===== src/rtl/izero_isa_pkg.sv =====
// iZero ISA constants, instruction formats and field positions shared by the
// instruction encoder and the control-unit decoder.
package izero_isa_pkg;

   typedef enum logic [1:0] {
      FMT_R    = 2'd0,
      FMT_I    = 2'd1,
      FMT_J    = 2'd2,
      FMT_RSVD = 2'd3
   } fmt_e;

   localparam logic [5:0] OP_RTYPE    = 6'h00;
   localparam logic [5:0] OP_I_FIRST  = 6'h01;
   localparam logic [5:0] OP_I_LAST   = 6'h15;
   localparam logic [5:0] OP_J        = 6'h16;
   localparam logic [5:0] OP_JAL      = 6'h17;
   localparam logic [5:0] OP_JR       = 6'h18;
   localparam logic [5:0] OP_I2_FIRST = 6'h19;
   localparam logic [5:0] OP_I2_LAST  = 6'h1A;
   localparam logic [5:0] OP_I3_FIRST = 6'h1C;
   localparam logic [5:0] OP_I3_LAST  = 6'h20;
   localparam logic [5:0] FUNC_LAST   = 6'h12;

   localparam int OP_LSB = 26;
   localparam int RS_LSB = 21;
   localparam int RT_LSB = 16;
   localparam int RD_LSB = 11;

   // Opcode 0x1B and everything above 0x20 are holes in the I-type map.
   function automatic logic is_legal(fmt_e fmt, logic [5:0] op, logic [5:0] func);
      logic ok;
      ok = 1'b0;
      case (fmt)
         FMT_R:   ok = (op == OP_RTYPE) && (func <= FUNC_LAST);
         FMT_I:   ok = op inside {[OP_I_FIRST:OP_I_LAST], [OP_I2_FIRST:OP_I2_LAST],
                                  [OP_I3_FIRST:OP_I3_LAST]};
         FMT_J:   ok = op inside {OP_J, OP_JAL, OP_JR};
         default: ok = 1'b0;
      endcase
      return ok;
   endfunction

   function automatic logic [31:0] pack_word(fmt_e fmt, logic [5:0] op, logic [5:0] func,
                                             logic [4:0] rs, logic [4:0] rt, logic [4:0] rd,
                                             logic [15:0] imm, logic [25:0] target);
      logic [31:0] w;
      case (fmt)
         FMT_R:   w = (32'(OP_RTYPE) << OP_LSB) | (32'(rs) << RS_LSB) |
                      (32'(rt) << RT_LSB) | (32'(rd) << RD_LSB) | 32'(func);
         FMT_I:   w = (32'(op) << OP_LSB) | (32'(rs) << RS_LSB) |
                      (32'(rt) << RT_LSB) | 32'(imm);
         default: w = (32'(op) << OP_LSB) | 32'(target);
      endcase
      return w;
   endfunction

endpackage


===== src/rtl/sync_fifo.sv =====
// Single-clock FIFO with first-word-fall-through head and simultaneous push/pop,
// which is accepted even when full because the pop frees the slot.
module sync_fifo #(
   parameter int WIDTH = 32,
   parameter int DEPTH = 4
) (
   input  logic             clk,
   input  logic             rst,
   input  logic             push,
   input  logic [WIDTH-1:0] push_data,
   input  logic             pop,
   output logic [WIDTH-1:0] head,
   output logic             full,
   output logic             empty
);

   localparam int PW = $clog2(DEPTH);

   logic [WIDTH-1:0] mem [DEPTH];
   logic [PW-1:0]    wr_ptr;
   logic [PW-1:0]    rd_ptr;
   logic [PW:0]      count;
   logic             do_push;
   logic             do_pop;

   assign full    = (count == (PW+1)'(DEPTH));
   assign empty   = (count == '0);
   assign head    = mem[rd_ptr];
   assign do_pop  = pop && !empty;
   assign do_push = push && (!full || do_pop);

   always_ff @(posedge clk) begin
      if (do_push) mem[wr_ptr] <= push_data;
   end

   always_ff @(posedge clk) begin
      if (rst) begin
         wr_ptr <= '0;
         rd_ptr <= '0;
         count  <= '0;
      end else begin
         if (do_push) wr_ptr <= wr_ptr + 1'b1;
         if (do_pop)  rd_ptr <= rd_ptr + 1'b1;
         count <= count + (PW+1)'(do_push) - (PW+1)'(do_pop);
      end
   end

endmodule


===== src/rtl/instruction_encoder.sv =====
// Validates and packs field-level iZero instructions, buffers them and writes
// them into instruction memory from a programmable base address.
module instruction_encoder
   import izero_isa_pkg::*;
#(
   parameter int ADDR_W = 10,
   parameter int DEPTH  = 4
) (
   input  logic              clk,
   input  logic              rst,
   input  logic              start,
   input  logic [ADDR_W-1:0] base_addr,
   input  logic [ADDR_W-1:0] word_count,
   input  logic              in_valid,
   output logic              in_ready,
   input  logic [1:0]        in_fmt,
   input  logic [5:0]        in_op,
   input  logic [5:0]        in_func,
   input  logic [4:0]        in_rs,
   input  logic [4:0]        in_rt,
   input  logic [4:0]        in_rd,
   input  logic [15:0]       in_imm,
   input  logic [25:0]       in_target,
   input  logic              im_grant,
   output logic              im_write,
   output logic [ADDR_W-1:0] im_addr,
   output logic [31:0]       im_data,
   output logic              busy,
   output logic              done,
   output logic              err,
   output logic [7:0]        err_count
);

   typedef enum logic [1:0] {IDLE, RUN, DRAIN, FIN} state_e;

   state_e            state;
   logic [ADDR_W-1:0] accepted;
   logic [ADDR_W-1:0] target_count;
   logic [ADDR_W-1:0] next_addr;
   logic [31:0]       packed_word;
   logic [31:0]       fifo_head;
   logic              fifo_full;
   logic              fifo_empty;
   logic              fifo_push;
   logic              fifo_pop;
   logic              fire;
   logic              legal;

   assign in_ready    = (state == RUN) && !fifo_full && (accepted < target_count);
   assign fire        = in_valid && in_ready;
   assign legal       = is_legal(fmt_e'(in_fmt), in_op, in_func);
   assign packed_word = pack_word(fmt_e'(in_fmt), in_op, in_func, in_rs, in_rt, in_rd,
                                  in_imm, in_target);
   assign fifo_push   = fire && legal;
   assign fifo_pop    = !fifo_empty && im_grant;

   sync_fifo #(.WIDTH(32), .DEPTH(DEPTH)) u_fifo (
      .clk       (clk),
      .rst       (rst),
      .push      (fifo_push),
      .push_data (packed_word),
      .pop       (fifo_pop),
      .head      (fifo_head),
      .full      (fifo_full),
      .empty     (fifo_empty)
   );

   // Session FSM plus the registered IM write port; a pop this cycle becomes
   // the write presented next cycle, so DRAIN only needs to wait for empty.
   always_ff @(posedge clk) begin
      if (rst) begin
         state        <= IDLE;
         accepted     <= '0;
         target_count <= '0;
         next_addr    <= '0;
         im_write     <= 1'b0;
         im_addr      <= '0;
         im_data      <= '0;
         busy         <= 1'b0;
         done         <= 1'b0;
         err          <= 1'b0;
         err_count    <= '0;
      end else begin
         im_write <= fifo_pop;
         done     <= 1'b0;
         if (fifo_pop) begin
            im_addr   <= next_addr;
            im_data   <= fifo_head;
            next_addr <= next_addr + 1'b1;
         end
         case (state)
            IDLE: begin
               if (start) begin
                  next_addr    <= base_addr;
                  target_count <= word_count;
                  accepted     <= '0;
                  err          <= 1'b0;
                  err_count    <= '0;
                  if (word_count == '0) begin
                     state <= FIN;
                     done  <= 1'b1;
                  end else begin
                     state <= RUN;
                     busy  <= 1'b1;
                  end
               end
            end
            RUN: begin
               if (fire) begin
                  if (legal) begin
                     accepted <= accepted + 1'b1;
                     if (accepted + ADDR_W'(1) == target_count) state <= DRAIN;
                  end else begin
                     err <= 1'b1;
                     if (err_count != 8'hFF) err_count <= err_count + 8'd1;
                  end
               end
            end
            DRAIN: begin
               if (fifo_empty) begin
                  state <= FIN;
                  busy  <= 1'b0;
                  done  <= 1'b1;
               end
            end
            FIN: state <= IDLE;
            default: state <= IDLE;
         endcase
      end
   end

endmodule


===== config.mk =====
export PLATFORM = ihp-sg13g2
export DESIGN_NAME = instruction_encoder
export DESIGN_NICKNAME = d
export VERILOG_FILES = /design/src/rtl/izero_isa_pkg.sv /design/src/rtl/sync_fifo.sv /design/src/rtl/instruction_encoder.sv
export SDC_FILE = /design/constraint.sdc
export NUM_CORES = 1
export LEC_CHECK = 0
export BUFFER_PORTS_ARGS = -buffer_cell sg13g2_buf_2
export CAP_MARGIN = 10
export CORE_AREA = 25 25 286 289
export DETAILED_ROUTE_END_ITERATION = 12
export DIE_AREA = 0 0 311 314
export MAX_ROUTING_LAYER = Metal4
export SYNTH_ARGS = -nofsm -noshare
export SYNTH_HDL_FRONTEND = slang
export SYNTH_SLANG_ARGS = --single-unit

===== constraint.sdc =====
create_clock -name clk -period 2 [get_ports clk]
set_input_delay 0.2 -clock clk [delete_from_list [all_inputs] [get_ports clk]]
set_output_delay 0.2 -clock clk [all_outputs]
set_load 0.05 [all_outputs]

===== ihp-sg13g2_excerpts/config.mk =====
# Excerpt of ihp-sg13g2/config.mk
# The design's config.mk overrides what is set with ?=.
export DONT_USE_CELLS += \
sg13g2_lgcp_1 \
sg13g2_sighold \
sg13g2_slgcp_1 \
sg13g2_dfrbp_2
export IO_PLACER_V ?= Metal2
export IO_PLACER_H ?= Metal3
export CORE_MARGIN ?= 17.5
export PLACE_DENSITY ?= 0.65
export MIN_ROUTING_LAYER    ?= Metal2
export MAX_ROUTING_LAYER    ?= Metal5

===== ihp-sg13g2_excerpts/tech.lef =====
# Excerpt of ihp-sg13g2/lef/sg13g2_tech.lef
LAYER Metal2
  TYPE ROUTING ;
  DIRECTION VERTICAL ;
  PITCH 0.48 ;
  WIDTH 0.20 ;
END Metal2
LAYER Metal3
  TYPE ROUTING ;
  DIRECTION HORIZONTAL ;
  PITCH 0.42 ;
  WIDTH 0.20 ;
END Metal3
LAYER Metal4
  TYPE ROUTING ;
  DIRECTION VERTICAL ;
  PITCH 0.48 ;
  WIDTH 0.20 ;
END Metal4
LAYER Metal5
  TYPE ROUTING ;
  DIRECTION HORIZONTAL ;
  PITCH 0.42 ;
  WIDTH 0.20 ;
END Metal5
# Excerpt of ihp-sg13g2/lef/sg13g2_stdcell.lef
SITE CoreSite
  CLASS CORE ;
  SIZE 0.48 BY 3.78 ;
END CoreSite

===== ihp-sg13g2_excerpts/setRC.tcl =====
# Excerpt of ihp-sg13g2/setRC.tcl
# kohm/um and pF/um, for estimates until the routed wires are extracted.
set_layer_rc -layer Metal2 -resistance 2.53519E-03 -capacitance 1.69121E-04
set_layer_rc -layer Metal3 -resistance 1.54329E-03 -capacitance 1.82832E-04
set_layer_rc -layer Metal4 -resistance 6.31424E-04 -capacitance 1.66454E-04
set_layer_rc -layer Metal5 -resistance 6.84051E-04 -capacitance 8.57431E-05
set_wire_rc -signal -resistance 2.07259E-03 -capacitance 1.73072E-04
set_wire_rc -clock -resistance 2.48603E-03 -capacitance 1.44812E-04

===== ihp-sg13g2_excerpts/cells.lib =====
/* An excerpt, not the whole library; the values are those that the flow read. Cells: for some kinds
   of gate, the type with the most instances after synthesis of run 1. It also covers part of the
   worst setup path after synthesis of run 1. Some of that path's arcs have their delay table, in
   full. Of an arc's conditions, only those that set its delay on the path are kept. The other
   tables are samples, cut to their first index points. Everything else is left out. */
/* ihp-sg13g2/lib/sg13g2_stdcell_typ_1p20V_25C.lib */
library (sg13g2_stdcell_typ_1p20V_25C) {
  delay_model : table_lookup;
  capacitive_load_unit (1,pf);
  leakage_power_unit : "1pW";
  time_unit : "1ns";
  voltage_unit : "1V";
  input_threshold_pct_fall : 50;
  input_threshold_pct_rise : 50;
  nom_temperature : 25;
  nom_voltage : 1.2;
  output_threshold_pct_fall : 50;
  output_threshold_pct_rise : 50;
  slew_lower_threshold_pct_fall : 20;
  slew_lower_threshold_pct_rise : 20;
  slew_upper_threshold_pct_fall : 80;
  slew_upper_threshold_pct_rise : 80;
  operating_conditions (sg13g2_stdcell_typ_1p20V_25C) {
    process : 1;
    temperature : 25;
    voltage : 1.2;
  }
  power_lut_template (POWER_7x7ds1) {
    variable_1 : input_transition_time;
    variable_2 : total_output_net_capacitance;
  }
  lu_table_template (TIMING_DELAY_7x7ds1) {
    variable_1 : input_net_transition;
    variable_2 : total_output_net_capacitance;
  }
  power_lut_template (passive_POWER_7x1ds1) {
    variable_1 : input_transition_time;
  }
  cell (sg13g2_a21oi_1) {
    area : 9.072;
    cell_leakage_power : 114.477;
    pin (Y) {
      direction : "output";
      function : "!((A1*A2)+B1)";
    }
    pin (A1) {
      direction : "input";
      capacitance : 0.00301392;
      rise_capacitance : 0.00298592;
      fall_capacitance : 0.00304192;
    }
    pin (A2) {
      direction : "input";
      capacitance : 0.00304949;
      rise_capacitance : 0.00309582;
      fall_capacitance : 0.00300316;
    }
    pin (B1) {
      direction : "input";
      capacitance : 0.00287829;
      rise_capacitance : 0.0029488;
      fall_capacitance : 0.00280779;
    }
  }
  cell (sg13g2_a221oi_1) {
    area : 14.5152;
    pin (Y) {
      direction : "output";
      function : "!((A1*A2)+(B1*B2)+C1)";
      timing () {
        related_pin : "B1";
        timing_sense : negative_unate;
        timing_type : combinational;
        when : "(A1 * !A2 * B2 * !C1)";
        cell_rise (TIMING_DELAY_7x7ds1) {
          index_1 ("0.0186, 0.0966, 0.174, 0.3294, 0.6408, 1.263, 2.5074");
          index_2 ("0.001, 0.0234, 0.039, 0.0648, 0.108, 0.18, 0.3");
          values ( \
            "0.0954356, 0.296232, 0.433787, 0.660945, 1.04095, 1.67418, 2.72955", \
            "0.122105, 0.32595, 0.464102, 0.691878, 1.0722, 1.70558, 2.76193", \
            "0.141586, 0.351917, 0.490416, 0.718543, 1.0994, 1.73289, 2.78956", \
            "0.169938, 0.40228, 0.54362, 0.772564, 1.15366, 1.78748, 2.84372", \
            "0.207464, 0.48954, 0.64349, 0.881386, 1.26593, 1.90095, 2.95675", \
            "0.254606, 0.618826, 0.801697, 1.06937, 1.4767, 2.12261, 3.17955", \
            "0.323366, 0.80188, 1.03714, 1.36095, 1.83484, 2.5348, 3.6255" \
          );
        }
      }
    }
    pin (A1) {
      direction : "input";
      capacitance : 0.00296655;
      rise_capacitance : 0.00294125;
      fall_capacitance : 0.00299185;
    }
    pin (A2) {
      direction : "input";
      capacitance : 0.00300247;
      rise_capacitance : 0.00305076;
      fall_capacitance : 0.00295419;
    }
    pin (B1) {
      direction : "input";
      capacitance : 0.00292453;
      rise_capacitance : 0.00291621;
      fall_capacitance : 0.00293285;
    }
    pin (B2) {
      direction : "input";
      capacitance : 0.00302059;
      rise_capacitance : 0.00308525;
      fall_capacitance : 0.00295594;
    }
    pin (C1) {
      direction : "input";
      capacitance : 0.0028559;
      rise_capacitance : 0.00293337;
      fall_capacitance : 0.00277843;
    }
  }
  cell (sg13g2_dfrbpq_1) {
    area : 48.9888;
    cell_leakage_power : 510.516;
    pin (Q) {
      direction : "output";
      function : "IQ";
    }
    pin (CLK) {
      direction : "input";
      capacitance : 0.00276968;
      rise_capacitance : 0.00296935;
      fall_capacitance : 0.00253673;
      internal_power () {
        rise_power (passive_POWER_7x1ds1) {
          index_1 ("0.0186, 0.0966, 0.174");
          values ( \
            "0.0110468, 0.0106605, 0.0106869" \
          );
        }
      }
    }
    pin (D) {
      direction : "input";
      capacitance : 0.00141962;
      rise_capacitance : 0.00140953;
      fall_capacitance : 0.00142972;
    }
    pin (RESET_B) {
      direction : "input";
      capacitance : 0.00508666;
      rise_capacitance : 0.00509659;
      fall_capacitance : 0.00507838;
    }
    ff (IQ,IQN) {
      clear : "RESET_B'";
      clocked_on : "CLK";
      next_state : "D";
    }
  }
  cell (sg13g2_mux2_1) {
    area : 18.144;
    cell_leakage_power : 246.339;
    pin (X) {
      direction : "output";
      function : "(!S*A0)+(S*A1)";
      internal_power () {
        related_pin : "S";
        rise_power (POWER_7x7ds1) {
          index_1 ("0.0186, 0.0966, 0.174");
          index_2 ("0.001, 0.0234");
          values ( \
            "0.00907677, 0.00945737", \
            "0.00898543, 0.00934673", \
            "0.00895423, 0.00924473" \
          );
        }
      }
    }
    pin (A0) {
      direction : "input";
      capacitance : 0.00278055;
      rise_capacitance : 0.00282301;
      fall_capacitance : 0.00273808;
    }
    pin (A1) {
      direction : "input";
      capacitance : 0.00288461;
      rise_capacitance : 0.0029269;
      fall_capacitance : 0.00284232;
    }
    pin (S) {
      direction : "input";
      capacitance : 0.00505031;
      rise_capacitance : 0.00509659;
      fall_capacitance : 0.00500403;
    }
  }
  cell (sg13g2_nand2_1) {
    area : 7.2576;
    cell_leakage_power : 81.2456;
    pin (Y) {
      direction : "output";
      function : "!(A*B)";
    }
    pin (A) {
      direction : "input";
      capacitance : 0.00288593;
      rise_capacitance : 0.00292764;
      fall_capacitance : 0.00284422;
    }
    pin (B) {
      direction : "input";
      capacitance : 0.00297812;
      rise_capacitance : 0.00309603;
      fall_capacitance : 0.0028602;
    }
  }
  cell (sg13g2_nor3_2) {
    area : 16.3296;
    pin (Y) {
      direction : "output";
      function : "!(A+B+C)";
      timing () {
        related_pin : "C";
        timing_sense : negative_unate;
        timing_type : combinational;
        cell_rise (TIMING_DELAY_7x7ds1) {
          index_1 ("0.0186, 0.0966, 0.174, 0.3294, 0.6408, 1.263, 2.5074");
          index_2 ("0.001, 0.0468, 0.078, 0.1296, 0.216, 0.36, 0.6");
          values ( \
            "0.0462979, 0.253526, 0.390759, 0.617562, 0.997037, 1.62928, 2.68308", \
            "0.0695274, 0.282839, 0.420789, 0.648393, 1.02916, 1.66096, 2.71514", \
            "0.0837911, 0.313448, 0.451341, 0.678827, 1.05892, 1.69223, 2.74592", \
            "0.103388, 0.372808, 0.514885, 0.74282, 1.1224, 1.75539, 2.80949", \
            "0.131708, 0.469908, 0.631673, 0.872589, 1.25616, 1.88833, 2.94145", \
            "0.171893, 0.606864, 0.806901, 1.08925, 1.50625, 2.1514, 3.20189", \
            "0.229713, 0.794729, 1.05377, 1.40776, 1.91268, 2.63493, 3.73142" \
          );
        }
      }
    }
    pin (A) {
      direction : "input";
      capacitance : 0.00575969;
      rise_capacitance : 0.00569391;
      fall_capacitance : 0.00582547;
    }
    pin (B) {
      direction : "input";
      capacitance : 0.0057518;
      rise_capacitance : 0.00575015;
      fall_capacitance : 0.00575344;
    }
    pin (C) {
      direction : "input";
      capacitance : 0.00557185;
      rise_capacitance : 0.00574315;
      fall_capacitance : 0.00540054;
    }
  }
  cell (sg13g2_or2_1) {
    area : 9.072;
    pin (X) {
      direction : "output";
      function : "(A+B)";
      timing () {
        related_pin : "A";
        timing_sense : positive_unate;
        timing_type : combinational;
        cell_fall (TIMING_DELAY_7x7ds1) {
          index_1 ("0.0186, 0.0966, 0.174, 0.3294, 0.6408, 1.263, 2.5074");
          index_2 ("0.001, 0.0234, 0.039, 0.0648, 0.108, 0.18, 0.3");
          values ( \
            "0.0927283, 0.157376, 0.193404, 0.251186, 0.347438, 0.507274, 0.773598", \
            "0.122088, 0.187558, 0.223618, 0.281505, 0.377676, 0.537585, 0.803749", \
            "0.142595, 0.209748, 0.246085, 0.304107, 0.400403, 0.56034, 0.826462", \
            "0.172335, 0.242905, 0.279786, 0.338107, 0.434607, 0.594686, 0.861024", \
            "0.213307, 0.291009, 0.328787, 0.387454, 0.484162, 0.64445, 0.910705", \
            "0.26711, 0.357022, 0.396859, 0.456482, 0.553222, 0.713341, 0.979829", \
            "0.336375, 0.446058, 0.490839, 0.553883, 0.653295, 0.813734, 1.08136" \
          );
        }
      }
    }
    pin (A) {
      direction : "input";
      capacitance : 0.00246875;
      rise_capacitance : 0.0024593;
      fall_capacitance : 0.00247819;
    }
    pin (B) {
      direction : "input";
      capacitance : 0.00229712;
      rise_capacitance : 0.00234896;
      fall_capacitance : 0.00224527;
    }
  }
}

# Word-level counts from Yosys, hierarchy flattened
# Memory sizes are Yosys's and may differ from the RTL's. A register that Yosys moved wholly into a read port is not among the register bits.
# Index checks and enable logic that the tools add are counted.
# Widths: inputs -> output; s select.
[classes]
muxes = 35
n_addsub = 7
div = 0
n_eq_ne = 19
bitwise_logic = 7
n_mul = 0
n_shift = 0
n_lt_le_gt_ge = 8
n_reduce_logical = 29
[ops]
columns = ["operator", "n"]
rows = [
  ["$or 32x26->32", 2],
  ["$pmux 32 s2", 1],
  ["$mux 10", 6],
  ["$mux 8", 4],
  ["$or 32x16->32", 1],
  ["$or 32x21->32", 1],
  ["$or 26x16->26", 1],
  ["$or 26x21->26", 1],
  ["$or 26x6->26", 1],
  ["$add 10x1->10 const B", 2],
  ["$pmux 10 s2", 1],
  ["$eq 6x5->1 const B", 3],
  ["$le 6x5->1 const B", 3],
  ["$pmux 8 s2", 1],
  ["$ge 6x5->1 const B", 2],
  ["$mux 2", 6],
  ["$reduce_and 4->1", 3],
  ["$logic_and 1x1->1", 11],
  ["$mux 1", 11],
  ["$eq 10x10->1", 1],
  ["$logic_not 10->1", 1],
  ["$lt 10x10->1", 1],
  ["$ne 2x2->1 const B", 5],
  ["$reduce_and 5->1", 2],
  ["22 further kinds", 34],
]
[word_totals]
word_cells = 119
in_bits = 96
mem_bits_rw = 128
latch_bits = 0
ff_bits = 61
rom_bits = 0
memories = 1
[memory_table]
columns = ["memory", "depth", "width", "read_ports", "rd_clocked_by_memory_dff", "wr", "line", "source"]
rows = [
  ["u_fifo.mem", 4, 32, 1, 1, 1, "sync_fifo.sv:19", "logic [WIDTH-1:0] mem [DEPTH];"],
]

# Logic depth before layout (Yosys ltp)
# Gate-level depths: netlist of run 1.
[logic_depth]
word_depth = 9
depth_mapped = 11

# By module
# A second synthesis of run 1 with hierarchy kept.
[hier_totals]
cells_unflattened = 1002
area_unflattened_um2 = 20534.7
[by_module_without_submodules]
columns = ["module", "cells_each", "n_inst", "area_each_um2"]
rows = [
  ["sync_fifo", 370, 1, 11189.4],
  ["instruction_encoder", 632, 1, 9345.3],
]

# Least setup slack after synthesis of run 1
# Ideal clock, no wire load.
[synth_path]
path_type = "register to register"
startpoint = "register accepted[8]"
endpoint = "memory u_fifo.mem[0][11]"
path_buffers = 3
stages_incl_launch_ff = 11
arrival_time_ps = 1457
period_less_slack_ps = 1579
slack_ps = 421
t_required_ps = 1878
setup_time_ps = 122
path_cell_list = "dfrbpq_1 > nor2b_2 > a221oi_1 > a221oi_1 > or2_1 > buf_4 > nand3b_1 > buf_4 > nor3_2 > buf_8 > mux2_1"
[synth_via]
elab_chain_len = 7
[synth_rtl]
columns = ["element", "line", "source"]
rows = [
  ["start: declaration", "instruction_encoder.sv:37", "logic [ADDR_W-1:0] accepted;"],
  ["start signal: assignment", "instruction_encoder.sv:111", "accepted <= accepted + 1'b1;"],
  ["$lt 10x10->1", "instruction_encoder.sv:49", "assign in_ready = (state == RUN) && !fifo_full && (accepted < target_count);"],
  ["$logic_and 1x1->1", "instruction_encoder.sv:49", ""],
  ["$logic_and 1x1->1", "instruction_encoder.sv:50", "assign fire = in_valid && in_ready;"],
  ["$logic_and 1x1->1", "instruction_encoder.sv:54", "assign fifo_push = fire && legal;"],
  ["$logic_and 1x1->1", "sync_fifo.sv:30", "assign do_push = push && (!full || do_pop);"],
  ["$mux 1", "sync_fifo.sv:33", "if (do_push) mem[wr_ptr] <= push_data;"],
  ["$mux 1 (not written as such)", "sync_fifo.sv:33", ""],
  ["end: declaration", "sync_fifo.sv:19", ""],
]
# Every way passes these cells.

# Final worst setup path of run 1
[layout_path]
startpoint = "register accepted[8]"
endpoint = "memory u_fifo.mem[3][21]"
# Same word-level chain as after synthesis.

# Use of the excerpt's cells after synthesis of run 1
[synth_cell_usage]
columns = ["cell", "n", "area_um2"]
rows = [
  ["dfrbpq_1", 221, 10826.5],
  ["nand2_1", 146, 1059.6],
  ["mux2_1", 143, 2594.6],
  ["a21oi_1", 80, 725.8],
  ["a221oi_1", 21, 304.8],
  ["or2_1", 6, 54.4],
  ["nor3_2", 2, 32.7],
  ["other types (31)", 399, 4646.6],
  ["total", 1018, 20245.0],
]

# Worst setup path after synthesis of run 1, arc by arc
# Ideal clock, no wire load.
[synth_launch]
path_type = "register to register"
launch_clock_arrival_ns = 0.0000
[synth_path_arcs]
columns = ["cell", "pins", "edge_in_out", "input_transition_ns", "fanout", "load_pF", "cell_delay_ns"]
rows = [
  ["dfrbpq_1", "CLK -> Q", "rise -> fall", 0.0000, 6, 0.0155, 0.1809],
  ["nor2b_2", "B_N -> Y", "fall -> fall", 0.0561, 6, 0.0178, 0.1099],
  ["a221oi_1", "B1 -> Y", "fall -> rise", 0.0458, 1, 0.0031, 0.1235],
  ["a221oi_1", "B2 -> Y", "rise -> fall", 0.1099, 3, 0.0086, 0.1188],
  ["or2_1", "A -> X", "fall -> fall", 0.1000, 1, 0.0036, 0.1304],
  ["buf_4", "A -> X", "fall -> fall", 0.0304, 4, 0.0157, 0.0783],
  ["nand3b_1", "A_N -> Y", "fall -> fall", 0.0275, 1, 0.0036, 0.0954],
  ["buf_4", "A -> X", "fall -> fall", 0.0618, 6, 0.0214, 0.0974],
  ["nor3_2", "C -> Y", "fall -> rise", 0.0326, 5, 0.0363, 0.2111],
  ["buf_8", "A -> X", "rise -> rise", 0.2588, 10, 0.0510, 0.1587],
  ["mux2_1", "S -> X", "rise -> fall", 0.0483, 1, 0.0014, 0.1526],
]
[synth_path_end]
arrival_time_ns = 1.4571
t_required_ns = 1.8777
slack_ns = 0.4206

==> run metrics, run 1 <==
post-route setup TNS=0 ns; Peak Freq=542 MHz; Detail Route Antenna Nets=0; worst min-delay path category=in -> reg; power per cell area=433 nW/um^2; Setup Buffers After CTS=0; final RePlAce weighted congestion=0.716; minimum clock period=1.84 ns; Peak VDD IR=10.4 mV; post-synth top area cell=dfrbpq_1; DRT Pass-1 Iters=4; initial antenna violation count=0; top_reg_cell synth=dfrbpq_1; status=completed; number of global-route vias before repair=8772; gr ovfl total=0; die height=314 um; Core Util, Final=0.364; die area=97700 um^2; Placement Rows=69; top post-synthesis cells by area=dfrbpq_1 (53%), mux2_1 (13%), mux4_1 (6.0%); Overall Global Routing Usage=0.0764; Mapped Cells=1018; Yosys reg bits=221; die width=311 um; final setup vio count=0; crit path kind=reg -> reg; crit path capture type=flop; Worst Clk Skew=0.00746 ns; Metal2 wire length=21300 um; Root Buffer=buf_8; core area=67900 um^2; Num CTS Buffers=33; Metal4 wire len=507 um; Startpoint Class=flop; Worst Path Max Fanout=8; Leakage=2830 nW; Netlist Area Pre-Place=20200 um^2; DRC violations left=0; relative slew slack=0.816; final hold violation count=0; Detailed Route Iter0 Violations=298; final instance area=24700 um^2; RSZ-0062 raised after global routing=false; Netlist cell types=38; n_diodes=0; Max-Cap Viols=0; first-pass GRT wire length=63200 um; Post-DP Area=23300 um^2; Metal3 wire len=20400 um; fin worst setup slack=0.155 ns; uppermost layer routed=Metal4; Synth top area share=0.535; largest net degree at the start of global routing=9; Slew @ Worst Pin=0.461 ns; Post-CTS Resized=0; Worst-Skew Late Latency=0.31 ns; layout cell share with drive strength beyond 1=0.153; clk sink count=221; fill count=4230; WP data arrival=2.03 ns; Layout area overhead=22.1%; initial core utilization=0.298; n_taps=0; CTS tree=built; Final Max Tran Viols=0; vias per inst=5.62; register area share after synthesis=0.535; H-tree depth=2; period utilization=0.922; YS warnings=1; hold buffers post-CTS=0; fin nets=1531; drt total wl=42200 um; Buffers on Ports=150; dpl ws=0.135 ns; vias=8066; Crit path required time=2.18 ns; WL per Instance=29.4 um; syn avg cell area=19.9 um^2; Clock Tree Buf Depth=3; pins over their fanout limit=0; Ports=151; Clk pin slew, worst setup/hold paths=0.03 ns; post-DP HPWL=33800 um
power by group:
group,switching [mW],internal (mW)
Clock,1.27,2.24
Sequential,0.0904,6.30
Combinational,0.384,0.405
Total,1.74,8.95
Yosys cell counts, drive strengths merged (3+ instances only):
cell type / n
nand3: 21
or4: 3
buf: 83
a221oi: 21
dfrbpq: 221
inv: 36
and2: 22
nor2b: 15
nor4: 6
o21ai: 42
nand3b: 4
nor2: 42
nor3: 21
and3: 7
mux2: 143
xnor2: 16
or2: 6
nand2b: 20
nand2: 147
mux4: 32
nand4: 10
a21oi: 80
xor2: 6
a21o: 8
through the flow:
stage,cells,hold WS (ns),total power [mW]
after floorplan,1238,0.273,6.99
after detailed placement,1400,0.291,7.23
final,1434,0.0652,10.7
after global placement,1400,0.282,7.21
after CTS,1434,0.0400,10.7
after global routing,1434,0.0523,11.0
cell type report:
| cell class | count | area [um^2] | area share |
|---|---|---|---|
| tie cells | 221 | 1600 | 0.0649 |
| flip-flops and latches | 221 | 10800 | 0.438 |
| multi-input cells | 677 | 8440 | 0.342 |
| clock buffers | 34 | 1410 | 0.0571 |
| repair buffers | 245 | 2230 | 0.0902 |
| inverters | 36 | 198 | 0.00800 |
critical path, stage by stage (launching register included):
cell	delay [ns]
dfrbpq_1	0.23
nor2b_2	0.19
a221oi_1	0.10
a221oi_1	0.30
or2_1	0.22
nor4_2	0.06
buf_1	0.11
nand2_2	0.05
buf_4	0.13
buf_4	0.15
mux2_1	0.18
cells in the final DEF, fill, tap and decap left out, types with 8 or more instances in the layout:
cell type	instances
a21oi_1	80
nand3_1	21
buf_16	28
buf_4	8
mux4_1	32
nor2_1	41
mux2_1	143
o21ai_1	42
nand4_1	10
inv_1	35
nand2_1	146
buf_2	162
tiehi	221
nand2b_1	19
dfrbpq_1	221
a221oi_1	21
buf_8	12
and2_1	22
xnor2_1	16
buf_1	69
a21o_1	8
nor2b_1	14
nor3_1	19
state kept, by name (all words and copies together), names as in the netlist:
signal         count
u_fifo.mem       128
im_data           32
accepted          10
im_addr           10
next_addr         10
target_count      10
err_count          8
u_fifo.count       3
state              2
u_fifo.rd_ptr      2
u_fifo.wr_ptr      2
busy               1
done               1
err                1
im_write           1
worst paths after layout:
| check | from | endpoint | slack [ns] | cells past startpoint |
|---|---|---|---|---|
| setup / recovery | accepted[8] | u_fifo.mem[3][21] | 0.16 | 10 |
| hold / removal | rst | err_count[0] | 0.07 | 2 |
| setup reg to reg | accepted[8] | u_fifo.mem[3][21] | 0.16 | 10 |
| hold reg to reg | im_addr[1] | im_addr[1] | 0.29 | 2 |
per-layer routing:
layer / global-route usage / vias to the layer above
Metal1: - / 4364
Metal2: 0.125 / 3599
Metal3: 0.0979 / 103
Metal4: 0 / 0
Metal5: - / -
logic make-up after synthesis:
| logic type | after synthesis | share of synthesized area |
|---|---|---|
| buffers and inverters | 119 | 0.0478 |
| AND/OR/NAND/NOR | 327 | 0.137 |
| multiplexers | 175 | 0.188 |
| XOR/XNOR | 22 | 0.0158 |
| AO/OA/AOI/OAI | 153 | 0.0758 |
| other | 1 | 0.000358 |
| flip-flops | 221 | 0.535 |
Note: power is estimated with default switching activity, not from simulation.
==> run 2: changes to the inputs <==
Settings changed: REMOVE_ABC_BUFFERS set to 1.
==> run metrics, run 2 (synthesis results as in run 1) <==
Num CTS Buffers=33; first-pass GRT wire length=64400 um; post-DP HPWL=34400 um; vias per inst=5.59; fill count=4236; Max-Cap Viols=0; Clk pin slew, worst setup/hold paths=0.03 ns; die height=314 um; logic gate share of total power=0.077; initial antenna violation count=0; Overall Global Routing Usage=0.0782; Worst-Skew Late Latency=0.31 ns; Worst Path Max Fanout=8; RSZ-0062 raised after global routing=false; number of global-route vias before repair=8888; initial core utilization=0.298; core area=67900 um^2; grt peak-use layer=Metal2; switch share=0.163; Metal3 Resource Use GR=0.0948; worst min-delay path category=in -> reg; Crit path required time=2.18 ns; n_taps=0; largest net degree at the start of global routing=9; power per cell area=433 nW/um^2; fin nets=1535; gr ovfl total=0; CTS tree=built; Reg power frac=0.597; Layout area overhead=22.3%; vias=8041; final setup vio count=0; DRC violations left=0; WL per Instance=29.6 um; Slew @ Worst Pin=0.429 ns; Detailed Route Iter0 Violations=383; crit path kind=reg -> reg; top flop regs=u_fifo.mem: 128 flops, im_data: 32 flops; Startpoint Class=flop; most frequent cells in the layout=dfrbpq_1 (221), tiehi (221), buf_2 (160), nand2_1 (146), mux2_1 (143); Largest register FFs=128; H-tree depth=2; Peak VDD IR=8.10 mV; post-route setup TNS=0 ns; Worst Clk Skew=0.0157 ns; Final Max Tran Viols=0; Clk network pwr share=0.327; P_int=8.96 mW; clk sink count=221; Buffers on Ports=150; Leakage=2830 nW; grt Metal4 use=0; die width=311 um; Ports=151; Metal2 Usage GRT=0.135; final RePlAce weighted congestion=0.673; Peak Freq=544 MHz; final hold violation count=0; crit path capture type=flop; period utilization=0.920; hold buffers post-CTS=0; Root Buffer=buf_8; drt total wl=42600 um; switching pwr=1.75 mW; die area=97700 um^2; WP data arrival=2.02 ns; layout cell share with drive strength beyond 1=0.153; status=completed; n_diodes=0; relative slew slack=0.829; DRT Pass-1 Iters=4; Detail Route Antenna Nets=0; pins over their fanout limit=0; Placement Rows=69; Clock Tree Buf Depth=3; minimum clock period=1.84 ns; Biggest register=u_fifo.mem; total power=10.7 mW
==> run 2: cell count changes in the layout (fill, tap and decap cells not counted), sizes merged <==
cell  delta
buf      +4
==> run 2: power by group through the flow <==
| stage | Combinational (mW) | Sequential [mW] | Clock [mW] |
|---|---|---|---|
| after floorplan | 0.516 | 6.43 | 0 |
| after global placement | 0.794 | 6.44 | 0 |
| after detailed placement | 0.805 | 6.45 | 0 |
| after CTS | 0.813 | 6.39 | 3.57 |
| after global routing | 0.903 | 6.41 | 3.72 |
| final | 0.820 | 6.39 | 3.50 |
==> run 2: layout make-up <==
type	count	area [um^2]	area share
Timing Repair Buffer	249	2280	0.0919
Inverter	36	198	0.00799
Clock buffer	34	1410	0.0570
Tie cell	221	1600	0.0648
Multi-Input combinational cell	677	8440	0.341
Sequential cell	221	10800	0.437
==> run 2: through the flow <==
step	cell area [um^2]	util	worst slack (ns)	std cells	hold WS [ns]
6_report	24800	0.365	0.160	1438	0.0758
5_1_grt	24800	0.365	0.0672	1438	0.0537
4_1_cts	24700	0.365	0.103	1437	0.0468
3_5_place_dp	23300	0.344	0.125	1403	0.281
3_3_place_gp	23300	0.344	0.132	1403	0.286
2_1_floorplan	21100	-	-0.560	1155	0.253
==> run 2: timing repair <==
action	in CTS	in global routing
setup buffers	0	1
resized for setup	0	0
setup endpoints to repair	0	1
==> run 2: worst paths after layout <==
path                            cells past startpoint           from  slack, ns                 to
worst max-delay path                               10    accepted[3]       0.16  u_fifo.mem[1][13]
worst min-delay path                                3  word_count[7]       0.08    target_count[7]
worst max register to register                     10    accepted[3]       0.16  u_fifo.mem[1][13]
worst min register to register                      2            err       0.29                err
==> run 2: critical path: stages (launching register included) <==
cell and delay [ns]:
dfrbpq_1 0.23, xor2_1 0.15, a221oi_1 0.06, a221oi_1 0.26, nor4_2 0.12, buf_8 0.10
nor4_2 0.18, nor2b_1 0.18, buf_8 0.12, buf_4 0.13, mux2_1 0.17
==> run 2: metal layers <==
layer | part of all wire | routed length (um)
Metal5 | 0 | 0
Metal2 | 0.52 | 22300
Metal4 | 0.016 | 681
Metal3 | 0.46 | 19600
